===== src/rtl/mmio_read_select.sv =====
// Load-side MMIO decoder: returns DMEM, fast status/readback registers or
// handshaked SD/DDR2 read data, stalling the pipeline until the load completes.
module mmio_read_select #(
    parameter int unsigned TIMEOUT_CYCLES = 1024,
    parameter logic [31:0] UNMAPPED_DATA  = 32'h0000_0000
) (
    input  logic        clk,
    input  logic        rst,
    input  logic [31:0] addr,
    input  logic        re,
    output logic        stall,
    output logic [31:0] rdata,
    output logic        rdata_valid,
    output logic [31:0] dmem_addr,
    output logic        dmem_re,
    input  logic [31:0] dmem_rdata,
    input  logic [31:0] sd_status,
    input  logic [31:0] ddr2_status,
    input  logic [15:0] led_val,
    input  logic [31:0] seg_val,
    output logic        sd_rd_req,
    input  logic [31:0] sd_rd_data,
    input  logic        sd_rd_valid,
    output logic        ddr2_rd_req,
    input  logic [31:0] ddr2_rd_data,
    input  logic        ddr2_rd_valid,
    output logic        bus_err
);

    typedef enum logic [2:0] {
        IDLE,
        DMEM_WAIT,
        SLOW_REQ,
        SLOW_WAIT,
        RESP
    } state_t;

    localparam logic [15:0] TMO_LAST = 16'(TIMEOUT_CYCLES - 1);

    state_t      state_q, state_d;
    logic [31:0] data_q, data_d;
    logic [15:0] cnt_q, cnt_d;
    logic        sel_ddr_q, sel_ddr_d;
    logic        tmo_q, tmo_d;
    logic        unm_q, unm_d;

    logic        fast_hit, err_hit, sd_hit, ddr_hit;
    logic [31:0] fast_val;
    logic        tmo_set, unm_set, err_clr;
    logic        slow_valid;
    logic [31:0] slow_data;

    // Address decode on the low 15 bits; DMEM space never matches these.
    always_comb begin
        fast_hit = 1'b0;
        err_hit  = 1'b0;
        sd_hit   = 1'b0;
        ddr_hit  = 1'b0;
        fast_val = '0;
        case (addr[14:0])
            15'h4040: begin fast_hit = 1'b1; fast_val = sd_status;            end
            15'h4048: begin fast_hit = 1'b1; fast_val = ddr2_status;          end
            15'h4050: begin fast_hit = 1'b1; fast_val = seg_val;              end
            15'h4054: begin fast_hit = 1'b1; fast_val = {16'b0, led_val};     end
            15'h4058: begin
                fast_hit = 1'b1;
                err_hit  = 1'b1;
                fast_val = {30'b0, tmo_q, unm_q};
            end
            15'h4014: sd_hit  = 1'b1;
            15'h4030: ddr_hit = 1'b1;
            default:  ;
        endcase
    end

    assign slow_valid = sel_ddr_q ? ddr2_rd_valid : sd_rd_valid;
    assign slow_data  = sel_ddr_q ? ddr2_rd_data  : sd_rd_data;

    always_comb begin
        state_d     = state_q;
        data_d      = data_q;
        cnt_d       = cnt_q;
        sel_ddr_d   = sel_ddr_q;
        tmo_set     = 1'b0;
        unm_set     = 1'b0;
        err_clr     = 1'b0;
        stall       = 1'b0;
        dmem_re     = 1'b0;
        sd_rd_req   = 1'b0;
        ddr2_rd_req = 1'b0;
        rdata_valid = 1'b0;

        case (state_q)
            IDLE: begin
                stall   = re;
                dmem_re = re & ~addr[14];
                if (re) begin
                    if (!addr[14]) begin
                        state_d = DMEM_WAIT;
                    end else if (fast_hit) begin
                        data_d  = fast_val;
                        err_clr = err_hit;
                        state_d = RESP;
                    end else if (sd_hit || ddr_hit) begin
                        sel_ddr_d = ddr_hit;
                        state_d   = SLOW_REQ;
                    end else begin
                        data_d  = UNMAPPED_DATA;
                        unm_set = 1'b1;
                        state_d = RESP;
                    end
                end
            end
            DMEM_WAIT: begin
                stall   = 1'b1;
                data_d  = dmem_rdata;
                state_d = RESP;
            end
            SLOW_REQ: begin
                stall       = 1'b1;
                sd_rd_req   = ~sel_ddr_q;
                ddr2_rd_req = sel_ddr_q;
                cnt_d       = '0;
                state_d     = SLOW_WAIT;
            end
            SLOW_WAIT: begin
                stall = 1'b1;
                cnt_d = cnt_q + 16'd1;
                // Valid is checked first so it wins over a same-cycle timeout.
                if (slow_valid) begin
                    data_d  = slow_data;
                    state_d = RESP;
                end else if (cnt_q == TMO_LAST) begin
                    data_d  = UNMAPPED_DATA;
                    tmo_set = 1'b1;
                    state_d = RESP;
                end
            end
            RESP: begin
                rdata_valid = 1'b1;
                state_d     = IDLE;
            end
            default: state_d = IDLE;
        endcase
    end

    // Clear-on-read of the error register; a new error in the same cycle wins.
    assign tmo_d = (tmo_q & ~err_clr) | tmo_set;
    assign unm_d = (unm_q & ~err_clr) | unm_set;

    always_ff @(posedge clk) begin
        if (rst) begin
            state_q   <= IDLE;
            data_q    <= '0;
            cnt_q     <= '0;
            sel_ddr_q <= 1'b0;
            tmo_q     <= 1'b0;
            unm_q     <= 1'b0;
        end else begin
            state_q   <= state_d;
            data_q    <= data_d;
            cnt_q     <= cnt_d;
            sel_ddr_q <= sel_ddr_d;
            tmo_q     <= tmo_d;
            unm_q     <= unm_d;
        end
    end

    assign rdata     = data_q;
    assign bus_err   = tmo_q | unm_q;
    assign dmem_addr = addr;

endmodule


===== config.mk =====
export PLATFORM = ihp-sg13g2
export DESIGN_NAME = mmio_read_select
export DESIGN_NICKNAME = d
export VERILOG_FILES = /design/src/rtl/mmio_read_select.sv
export SDC_FILE = /design/constraint.sdc
export NUM_CORES = 1
export LEC_CHECK = 0
export ABC_AREA = 1
export BUFFER_PORTS_ARGS = -buffer_cell sg13g2_buf_2
export CORE_ASPECT_RATIO = 1.4
export CORE_MARGIN = 24
export CORE_UTILIZATION = 45
export DETAILED_ROUTE_END_ITERATION = 10
export PLACE_DENSITY = 0.79
export SKIP_CTS_REPAIR_TIMING = 1
export SYNTH_ARGS = -nofsm -noshare
export SYNTH_HDL_FRONTEND = slang
export SYNTH_SLANG_ARGS = --single-unit

===== constraint.sdc =====
create_clock -name clk -period 4.2 [get_ports clk]
set_clock_uncertainty 0.05 [all_clocks]
set_input_delay 0.63 -clock clk [delete_from_list [all_inputs] [get_ports clk]]
set_output_delay 0.63 -clock clk [all_outputs]
set_load 0.03 [all_outputs]

Word level (Yosys, flattened, before mapping)
Index checks and enable logic that the tools add are counted.
{"block": "totals", "word_cells": 81, "ram_bits": 0, "out_inout_bits": 70, "mem_bits_ro": 0, "mem_count": 0, "input_bits": 245, "ff_bits": 54, "latchBits": 0}
{"block": "classes", "bitwise_logic": 10, "mul": 0, "eq_ne": 16, "n_addsub": 1, "n_lt_le_gt_ge": 0, "mux": 39, "div": 0, "reduce_logical": 9, "n_shift": 0}
{"cell": "32-bit 2-to-1 mux", "n": 7}
{"cell": "32-bit case mux with 5 select lines", "n": 1}
{"cell": "15-bit == test (second input constant)", "n": 7}
{"cell": "32-bit case mux with 3 select lines", "n": 1}
{"cell": "16-bit case mux with 2 select lines", "n": 1}
{"cell": "1-bit 2-to-1 mux", "n": 21}
{"cell": "3-bit 2-to-1 mux", "n": 6}
{"cell": "16-bit by 1-bit adder with 16-bit output (second input constant)", "n": 1}
{"cell": "16-bit by 10-bit == test with 1-bit output (second input constant)", "n": 1}
{"cell": "3-bit case mux with 4 select lines", "n": 1}
{"cell": "5-bit AND reduction", "n": 2}
{"cell": "3-bit by 2-bit == test with 1-bit output (second input constant)", "n": 2}
{"cell": "3-bit != test (second input constant)", "n": 2}
{"cell": "5-bit OR reduction", "n": 1}
{"cell": "2-bit != test (second input constant)", "n": 2}
{"cell": "1-bit NOT", "n": 4}
{"cell": "1-bit bitwise AND", "n": 3}
{"cell": "3-bit by 1-bit == test with 1-bit output (second input constant)", "n": 1}
{"cell": "3-bit == test (second input constant)", "n": 1}
{"cell": "3-bit logical NOT", "n": 1}
{"cell": "1-bit OR", "n": 3}
{"cell": "3-bit nonzero test", "n": 1}
{"cell": "3-bit OR reduction", "n": 1}
{"cell": "1-bit case mux with 2 select lines", "n": 1}
{"cell": "3 further kinds", "n": 3}

Depth between registers and ports, before layout
Gate-level depths: netlist of the first run.
{"block": "depth", "ltp_word": 10, "depth_mapped": 14, "depth_no_buf": 12}

Worst setup path before layout of the first run
No wires, ideal clock.
{"block": "synth_path", "path_kind": "input to register", "from": "input port addr[9]", "to": "register data_q[4], in the netlist rdata[4]", "n_path_buf": 2, "stages": 11, "setup_ns": 0.121, "arrival_time_ns": 1.594, "setup_slack_ns": 2.435, "path_cell_list": "or2_1 -> nor3_2 -> nand3_1 -> buf_4 -> nor2_2 -> buf_8 -> nand2_1 -> nor2b_1 -> nand2_1 -> nand2_1 -> a21oi_2"}
{"block": "synth_via", "elab_chain_cells": 7, "word_cells_on_any_way": 19, "classes_between": "eq/ne (8); mux (8); reduce/logical (3)"}
{"element": "start: declaration", "line_no": "9", "text": "input logic [31:0] addr,"}
{"element": "15-bit == test", "line_no": "60", "text": "case (addr[14:0])"}
{"element": "5-bit OR reduction (no source line)"}
{"element": "1-bit 2-to-1 mux", "line_no": "60"}
{"element": "32-bit 2-to-1 mux", "line_no": "100", "text": "end else if (fast_hit) begin"}
{"element": "32-bit 2-to-1 mux", "line_no": "98", "text": "if (!addr[14]) begin"}
{"element": "32-bit 2-to-1 mux", "line_no": "97", "text": "if (re) begin"}
{"element": "32-bit case mux with 3 select lines", "line_no": "93", "text": "case (state_q)"}
{"element": "end signal: assignment", "line_no": "161", "text": "data_q <= data_d;"}
{"element": "end: declaration", "line_no": "41", "text": "logic [31:0] data_q, data_d;"}
Several ways; a longest one is shown, not always the timed one. The select of a mux whose other input is x is not followed.
A chain may end at the register's enable or synchronous reset.

Final worst setup path of the first run
{"block": "layout_path", "from": "input port addr[14]", "to": "register data_q[3], in the netlist rdata[3]"}
The elaborated chain is that of the path after synthesis.

==> impl_metrics.toml, run 1 <==
[status]
status = "complete, no violations"

[detailed_routing]
wl_metal3_mm = 10.5
wl_metal2_mm = 15.1
postRouteAntennaNets = 0
metal4_length_mm = 1.06
totalWireLength_mm = 26.6
drcViolationCount = 0
firstDrtPassIters = 7
wire_per_inst_um = 25.5
dr.first_iter.drc_count = 258
via_per_inst = 5.18
vias = 5408

[yosys]
synth.area.top_cells = "dfrbpq_1 30%, nand2_1 15%, mux2_1 6.7%, nand3_1 4.7%, a22oi_1 4.1%"
yosys.area.top_type = "dfrbpq_1"
ys_seq_elements = 54
synth_most_common_cell = "nand2_1"
synth_flop_cell = "dfrbpq_1"
ys.warnings.count = 1
syn_inst = 722
ys_seq_area_frac = 0.297
yosysTopAreaCellShare = 0.297
synth_commonest_cells = "190 x nand2_1, 54 x dfrbpq_1, 52 x inv_1"
yosysUniqueCellTypes = 29
syn_area_per_cell_um2 = 12.3
synth_area_um2 = 8900

[sta]
finalCriticalPeriod_ns = 2.30
fmax_mhz = 435
grt_setup_unrepaired = "false"
hold_viol = 0
post-route-period-util = 0.548
worst_pin_slew_ns = 0.446
slew_headroom = 0.822
setup_viol = 0
final_max_slew_viol_count = 0
tns_ns = 0
drv_fanout = 0

[power]
leakagePower_uw = 0.524
power_density_nw_per_um2 = 115
ir_drop_v = 0.00376

[hold_path]
hold_path_class = "flip-flop to flip-flop"

[global_routing]
grt_pass1_vias = 5431
antenna_found_initial = 0
grt_start_max_net_pins = 9
grt_pass1_wl_mm = 38.9
track_usage = 0.0973
globalRouteOverflowTotal = 0

[floorplanning]
die_w_um = 167
tap-cell-count = 0
io_pins = 315
dieHeight_um = 214
die_area_um2 = 35800
fp.coreArea_um2 = 19300
initial_core_util = 0.462
rows = 43

[layout]
final_cell_area_um2 = 11600
syn2layout_area_growth_pct = 30.8
layout.cells.non_filler = 1045
regArea_um2 = 2650
multiInputGateArea_um2 = 5180
diodes = 0
layout-drive-gt1-share = 0.364
finalNetCount = 1290
final_util = 0.604
num-fill-cells = 1183

[critical_path]
cp.required_ns = 4.19
critPathCaptureType = "flip-flop"
arrival_ns = 2.29
cp_max_fo = 8
crit_type = "primary input to flip-flop"
cp-start-kind = "primary input"

[place]
place_area_um2 = 11400
io_buffer_count = 280
hpwl_mm = 23.5
dpl.cell_count = 1034
gp_congestion = 0.610

[clock_tree]
numCtsBuffers = 9
htreeDepth = 3
clk_pin_slew_ns = 0.03
clock_path_buffers = 2
worstSkewPairLatency_ns = 0.17
clock-sinks = 54
cts_tree = "done"
cts_root_buf = "buf_8"

[run]
drv_cap = 0
layout by cell type, fill, tap and decap left out, drive strengths merged:
cell and instances:
a21oi 29, a221oi 3, a22oi 34, buf 339, dfrbpq 54, inv 55, mux2 33, nand2 211
nand2b 35, nand3 46, nand4 9, nor2 72, nor2b 34, nor3 16, nor4 2, o21ai 18
or2 1, tiehi 54
per-stage QoR:
step | total power, uW | hold slack (ns) | setup slack (ns)
2_1_floorplan | 959 | 0.224 | 2.43
3_3_place_gp | 1060 | 0.237 | 1.75
3_5_place_dp | 1060 | 0.246 | 1.70
4_1_cts | 1350 | 0.256 | 1.89
5_1_grt | 1400 | 0.279 | 1.71
6_report | 1340 | 0.255 | 1.90
worst max-delay path, stage by stage:
cell     delay (ns)
buf_2          0.08
nand2_1        0.10
nor3_2         0.22
nand3_1        0.29
nor2_2         0.18
buf_1          0.20
buf_1          0.20
nand2_1        0.08
nor2b_1        0.09
nand2_1        0.04
nand2_1        0.09
a21oi_1        0.10
layout make-up:
| type | instances | area share |
|---|---|---|
| clock inverter | 2 | 0.000936 |
| timing repair buffer | 330 | 0.249 |
| multi-input combinational | 543 | 0.445 |
| clock buffer | 9 | 0.0182 |
| tie | 54 | 0.0337 |
| inverter | 53 | 0.0249 |
| sequential | 54 | 0.227 |
final timing paths:
check / start / slack [ns] / end / cells after the start
max: addr[14] / 1.90 / rdata[3] / 12
min: unm_q / 0.26 / unm_q / 2
max reg2reg: cnt_q[4] / 2.14 / rdata[14] / 13
min reg2reg: unm_q / 0.26 / unm_q / 2
sequential cells by signal, summed over array words and instances, names as in the netlist:
signal / cells
sel_ddr_q: 1
unm_q: 1
cnt_q: 16
state_q: 3
rdata: 32
tmo_q: 1
metal layers:
metal	part of all wire	GRT usage	up-vias
Metal5	0	0	-
Metal4	0.040	0.00266	0
Metal3	0.39	0.137	138
Metal2	0.57	0.266	2337
Metal1	-	-	2933
cells by family (layout without fill, tap and decap cells):
family | after synthesis | after routing | synth area share
compound gates | 84 | 84 | 0.0949
buf+inv | 124 | 394 | 0.120
flops | 54 | 54 | 0.297
mux | 33 | 33 | 0.0673
other cells | 1 | 54 | 0.000816
simple gates | 426 | 426 | 0.420
report_power, final:
part,internal [uW],switching [uW]
sequential,742,11.0
combinational,141,165
clock,159,122
total,1040,298
(Power assumes the default switching activity.)
==> inputs of run 2 (changes only) <==
--- a/config.mk
+++ b/config.mk
@@ -9,7 +9,7 @@
 export BUFFER_PORTS_ARGS = -buffer_cell sg13g2_buf_2
 export CORE_ASPECT_RATIO = 1.4
 export CORE_MARGIN = 24
-export CORE_UTILIZATION = 45
+export CORE_UTILIZATION = 43
 export DETAILED_ROUTE_END_ITERATION = 10
 export PLACE_DENSITY = 0.79
 export SKIP_CTS_REPAIR_TIMING = 1
==> constraint.sdc (replaced) <==
create_clock -name clk -period 1.88 [get_ports clk]
set_clock_uncertainty 0.05 [all_clocks]
set_input_delay 0.282 -clock clk [delete_from_list [all_inputs] [get_ports clk]]
set_output_delay 0.282 -clock clk [all_outputs]
set_load 0.03 [all_outputs]
==> run 2 against run 1 <==
Against the previous run: cell count is 1.4% higher; die area grew 3.5%; critical path depth unchanged; clock-buffer cell count did not move; global-route usage is 0.13 points lower; sequential power rose by 120%; first-iteration DRC count is 8.5% higher; via count rose by 1.7%; largest cell class unchanged.
==> impl_metrics.toml, run 2 (same netlist as run 1, synthesis figures left out) <==
[place]
io_buffer_count = 280
gp_congestion = 0.623
dpl.cell_count = 1049
place_area_um2 = 11600
hpwl_mm = 24.0

[critical_path]
cp-start-kind = "flip-flop"
crit_type = "flip-flop to flip-flop"
crit_path_end = "rdata[2]"
reg2reg_setup_slack_ns = 0.15
arrival_ns = 1.73
cp.required_ns = 1.88
critPathCaptureType = "flip-flop"
r2r-start = "cnt_q[0]"
cp_max_fo = 8
reg2reg_depth = 12
startpoint = "cnt_q[0]"
rr_endpoint = "rdata[2]"

[layout]
mostFrequentLayoutCells = "290 x buf_2, 190 x nand2_1, 54 x inv_1, 54 x dfrbpq_1, 54 x tiehi"
finalNetCount = 1305
layout-drive-gt1-share = 0.374
layout_commonest_cell = "buf_2"
largest_reg_flops = 32
diodes = 0
num-fill-cells = 1219
syn2layout_area_growth_pct = 33.1
regArea_um2 = 2650
final_cell_area_um2 = 11800
multiInputGateArea_um2 = 5180
final_util = 0.586
layout.cells.non_filler = 1060

[sta]
fmax_mhz = 578
setup_viol = 0
grt_setup_unrepaired = "false"
slew_headroom = 0.876
hold_viol = 0
tns_ns = 0
worst_pin_slew_ns = 0.312
post-route-period-util = 0.920
finalCriticalPeriod_ns = 1.73
final_max_slew_viol_count = 0
drv_fanout = 0

[detailed_routing]
drcViolationCount = 0
via_per_inst = 5.19
firstDrtPassIters = 5
wl_metal3_mm = 10.8
wire_per_inst_um = 25.6
dr.max_layer_used = "Metal4"
vias = 5501
wl_metal2_mm = 15.1
dr.first_iter.drc_count = 280
metal4_length_mm = 1.16
postRouteAntennaNets = 0
totalWireLength_mm = 27.1

[clock_tree]
worstSkewPairLatency_ns = 0.18
htreeDepth = 3
clock_path_buffers = 2
cts_root_buf = "buf_8"
clk_pin_slew_ns = 0.03
numCtsBuffers = 9
cts_tree = "done"
clock-sinks = 54

[floorplanning]
initial_core_util = 0.441
io_pins = 315
dieHeight_um = 218
fp.coreArea_um2 = 20200
rows = 44
tap-cell-count = 0
die_area_um2 = 37000
die_w_um = 170

[global_routing]
grt_pass1_vias = 5414
track_usage = 0.0960
grt_start_max_net_pins = 9
globalRouteOverflowTotal = 0
grt_pass1_wl_mm = 39.4
antenna_found_initial = 0

[hold_path]
worstHoldPathCells = 2
hold_path_class = "primary input to flip-flop"

[status]
status = "complete, no violations"

[power]
leakagePower_uw = 0.580
ir_drop_v = 0.00369
power.total_uw = 3020
power_density_nw_per_um2 = 255

[run]
drv_cap = 0
[run 2: changes by cell type in the layout (fill, tap and decap cells not counted)]
cell and change:
buf_2 +10, buf_8 +4, buf_4 +2, buf_1 -1
[run 2: critical path: stages (launching register included)]
cell      delay (ns)
dfrbpq_1        0.21
nand2_1         0.07
nor2_2          0.09
nand3_1         0.20
nor2_2          0.11
nand2_2         0.07
a22oi_1         0.16
nand2_2         0.18
buf_8           0.13
buf_1           0.14
nand2b_1        0.07
nand2_1         0.05
a21oi_1         0.07
[run 2: worst min path at each step]
stage                end      from
2_1_floorplan   cnt_q[2]  cnt_q[2]
3_3_place_gp    cnt_q[2]  cnt_q[2]
3_5_place_dp    cnt_q[2]  cnt_q[2]
4_1_cts        cnt_q[14]       rst
5_1_grt        cnt_q[14]       rst
6_report       cnt_q[14]       rst
[run 2: stage by stage]
stage | hold WS (ns) | setup slack, ns
after detailed placement | 0.242 | 0.140
after floorplan | 0.224 | 0.463
after global placement | 0.236 | 0.163
after global routing | 0.241 | 0.0265
final | 0.246 | 0.150
after CTS | 0.237 | 0.165
[run 2: per-layer routing]
metal   track usage  vias up
Metal1            -     2976
Metal2        0.259     2375
Metal3        0.134      150
Metal4      0.00467        0
Metal5            0        -
[run 2: final cells by class]
class                   count  share of cell area
repair buffers            345               0.263
clock buffers               9              0.0179
clock inverters             2            0.000919
flip-flops and latches     54               0.223
tie cells                  54              0.0331
inverters                  53              0.0245
multi-input cells         543               0.438
[run 2: report_power, final]
part / total (uW) / switching [uW] / internal [uW]
Combinational: 706 / 374 / 332
Sequential: 1680 / 25.4 / 1660
Clock: 635 / 279 / 356
==> inputs of run 3 (changes only) <==
--- a/config.mk
+++ b/config.mk
@@ -11,7 +11,10 @@
 export CORE_MARGIN = 24
 export CORE_UTILIZATION = 43
 export DETAILED_ROUTE_END_ITERATION = 10
+export GPL_ROUTABILITY_DRIVEN = 0
 export PLACE_DENSITY = 0.79
+export RECOVER_POWER = 100
+export SETUP_SLACK_MARGIN = 0.05
 export SKIP_CTS_REPAIR_TIMING = 1
 export SYNTH_ARGS = -nofsm -noshare
 export SYNTH_HDL_FRONTEND = slang
==> run 3 against run 2 <==
Against the previous run: critical path depth up 1; first-iteration DRC count fell by 13%; power down 1.1%; maximum frequency up 2.4%; clock power shrank 0.8%; cell count grew 0.28%; clock-buffer cell count unchanged; utilization fell by 0.76 points; global-route usage unchanged; critical path type unchanged; highest routed layer unchanged.
==> impl_metrics.toml, run 3 (same netlist as run 1, synthesis figures left out) <==
[layout]
syn2layout_area_growth_pct = 31.4
multiInputGateArea_um2 = 5100
layout-drive-gt1-share = 0.304
diodes = 0
finalNetCount = 1308
regArea_um2 = 2650
largest_reg_flops = 32
layout_commonest_cell = "buf_2"
mostFrequentLayoutCells = "236 x buf_2, 194 x nand2_1, 106 x buf_1"
num-fill-cells = 1268

[sta]
post-route-period-util = 0.898
grt_setup_unrepaired = "false"
finalCriticalPeriod_ns = 1.69
hold_viol = 0
slew_headroom = 0.874
setup_viol = 0
worst_pin_slew_ns = 0.316
final_max_slew_viol_count = 0
tns_ns = 0
drv_fanout = 0
fmax_mhz = 592

[place]
hpwl_mm = 24.0
io_buffer_count = 280

[clock_tree]
cts_root_buf = "buf_8"
clk_pin_slew_ns = 0.03
htreeDepth = 3
worstSkewPairLatency_ns = 0.18
numCtsBuffers = 9
cts_tree = "done"
clock_path_buffers = 2
clock-sinks = 54

[hold_path]
hold_path_class = "flip-flop to flip-flop"

[detailed_routing]
firstDrtPassIters = 5
wl_metal2_mm = 15.1
drcViolationCount = 0
wl_metal3_mm = 10.8
metal4_length_mm = 1.07
vias = 5525
dr.first_iter.drc_count = 243
wire_per_inst_um = 25.4
via_per_inst = 5.20
postRouteAntennaNets = 0
totalWireLength_mm = 27.0

[global_routing]
grt_pass1_wl_mm = 39.4
grt_pass1_vias = 5414
globalRouteOverflowTotal = 0
antenna_found_initial = 0
track_usage = 0.0960
grt_start_max_net_pins = 9

[power]
ir_drop_v = 0.00410
internal_power_uw = 2320
p_sw_frac = 0.223
combPwrFrac = 0.227
leakagePower_uw = 0.577
power.total_uw = 2990
clkPwrFrac = 0.211
power_density_nw_per_um2 = 256
pwr-share-seq = 0.562
p_switching_uw = 666

[run]
drv_cap = 0

[floorplanning]
fp.coreArea_um2 = 20200
tap-cell-count = 0
die_area_um2 = 37000
rows = 44
initial_core_util = 0.441
io_pins = 315
dieHeight_um = 218
die_w_um = 170

[critical_path]
reg2reg_setup_slack_ns = 0.19
cp_max_fo = 8
crit_type = "flip-flop to flip-flop"
critPathCaptureType = "flip-flop"
cp.required_ns = 1.88
cp-start-kind = "flip-flop"
arrival_ns = 1.69

[status]
status = "complete, no violations"
## run 3: cell count changes in the layout (fill, tap and decap cells not counted), moves of 8 or more
cell    change
nor2_1      +8
nor2_2      -8
buf_1      +57
buf_2      -54
## run 3: layout make-up
class / instances / share of cell area
clock buffers: 9 / 0.0182
inverters: 53 / 0.0248
tie cells: 54 / 0.0335
clock inverters: 2 / 0.000931
multi-input cells: 543 / 0.437
repair buffers: 348 / 0.260
flip-flops and latches: 54 / 0.226
## run 3: power groups by stage
stage                     clock (uW)  combinational (uW)  sequential (uW)
after floorplan                    0                 384             1760
after global placement             0                 697             1690
after detailed placement           0                 704             1700
after CTS                        651                 707             1680
after global routing             692                 736             1680
final                            630                 678             1680
## run 3: final timing paths
check,startpoint,endpoint,cells past startpoint
worst max-delay path,cnt_q[1],rdata[2],13
worst min-delay path,cnt_q[2],cnt_q[2],2
worst min register to register,cnt_q[2],cnt_q[2],2
worst max register to register,cnt_q[1],rdata[2],13
## run 3: routing by layer
| metal | vias to the layer above | global-route usage | share of wire |
|---|---|---|---|
| Metal5 | - | 0 | 0 |
| Metal4 | 0 | 0.00467 | 0.040 |
| Metal3 | 161 | 0.134 | 0.40 |
| Metal2 | 2386 | 0.259 | 0.56 |
| Metal1 | 2978 | - | - |
## run 3: per-stage QoR
step / hold WS (ns) / cells / setup slack, ns / utilization / cell area, um2
finish: 0.249 / 1063 / 0.191 / 0.579 / 11700
global route: 0.247 / 1063 / 0.0466 / 0.579 / 11700
CTS: 0.237 / 1060 / 0.165 / 0.586 / 11800
detailed placement: 0.242 / 1049 / 0.140 / 0.575 / 11600
global placement: 0.236 / 1049 / 0.163 / 0.575 / 11600
floorplan: 0.224 / 775 / 0.463 / - / 9280
## run 3: worst max-delay path, cell delays in order, from the launching register on
cell and delay (ns):
dfrbpq_1 0.20, nand2_2 0.06, nor2_1 0.13, nand3_1 0.19, nor2_2 0.10, nand2_2 0.07, a22oi_1 0.15, nand2_2 0.08
buf_4 0.10, buf_8 0.08, buf_1 0.14, nand2b_1 0.07, nand2_1 0.05, a21oi_1 0.07
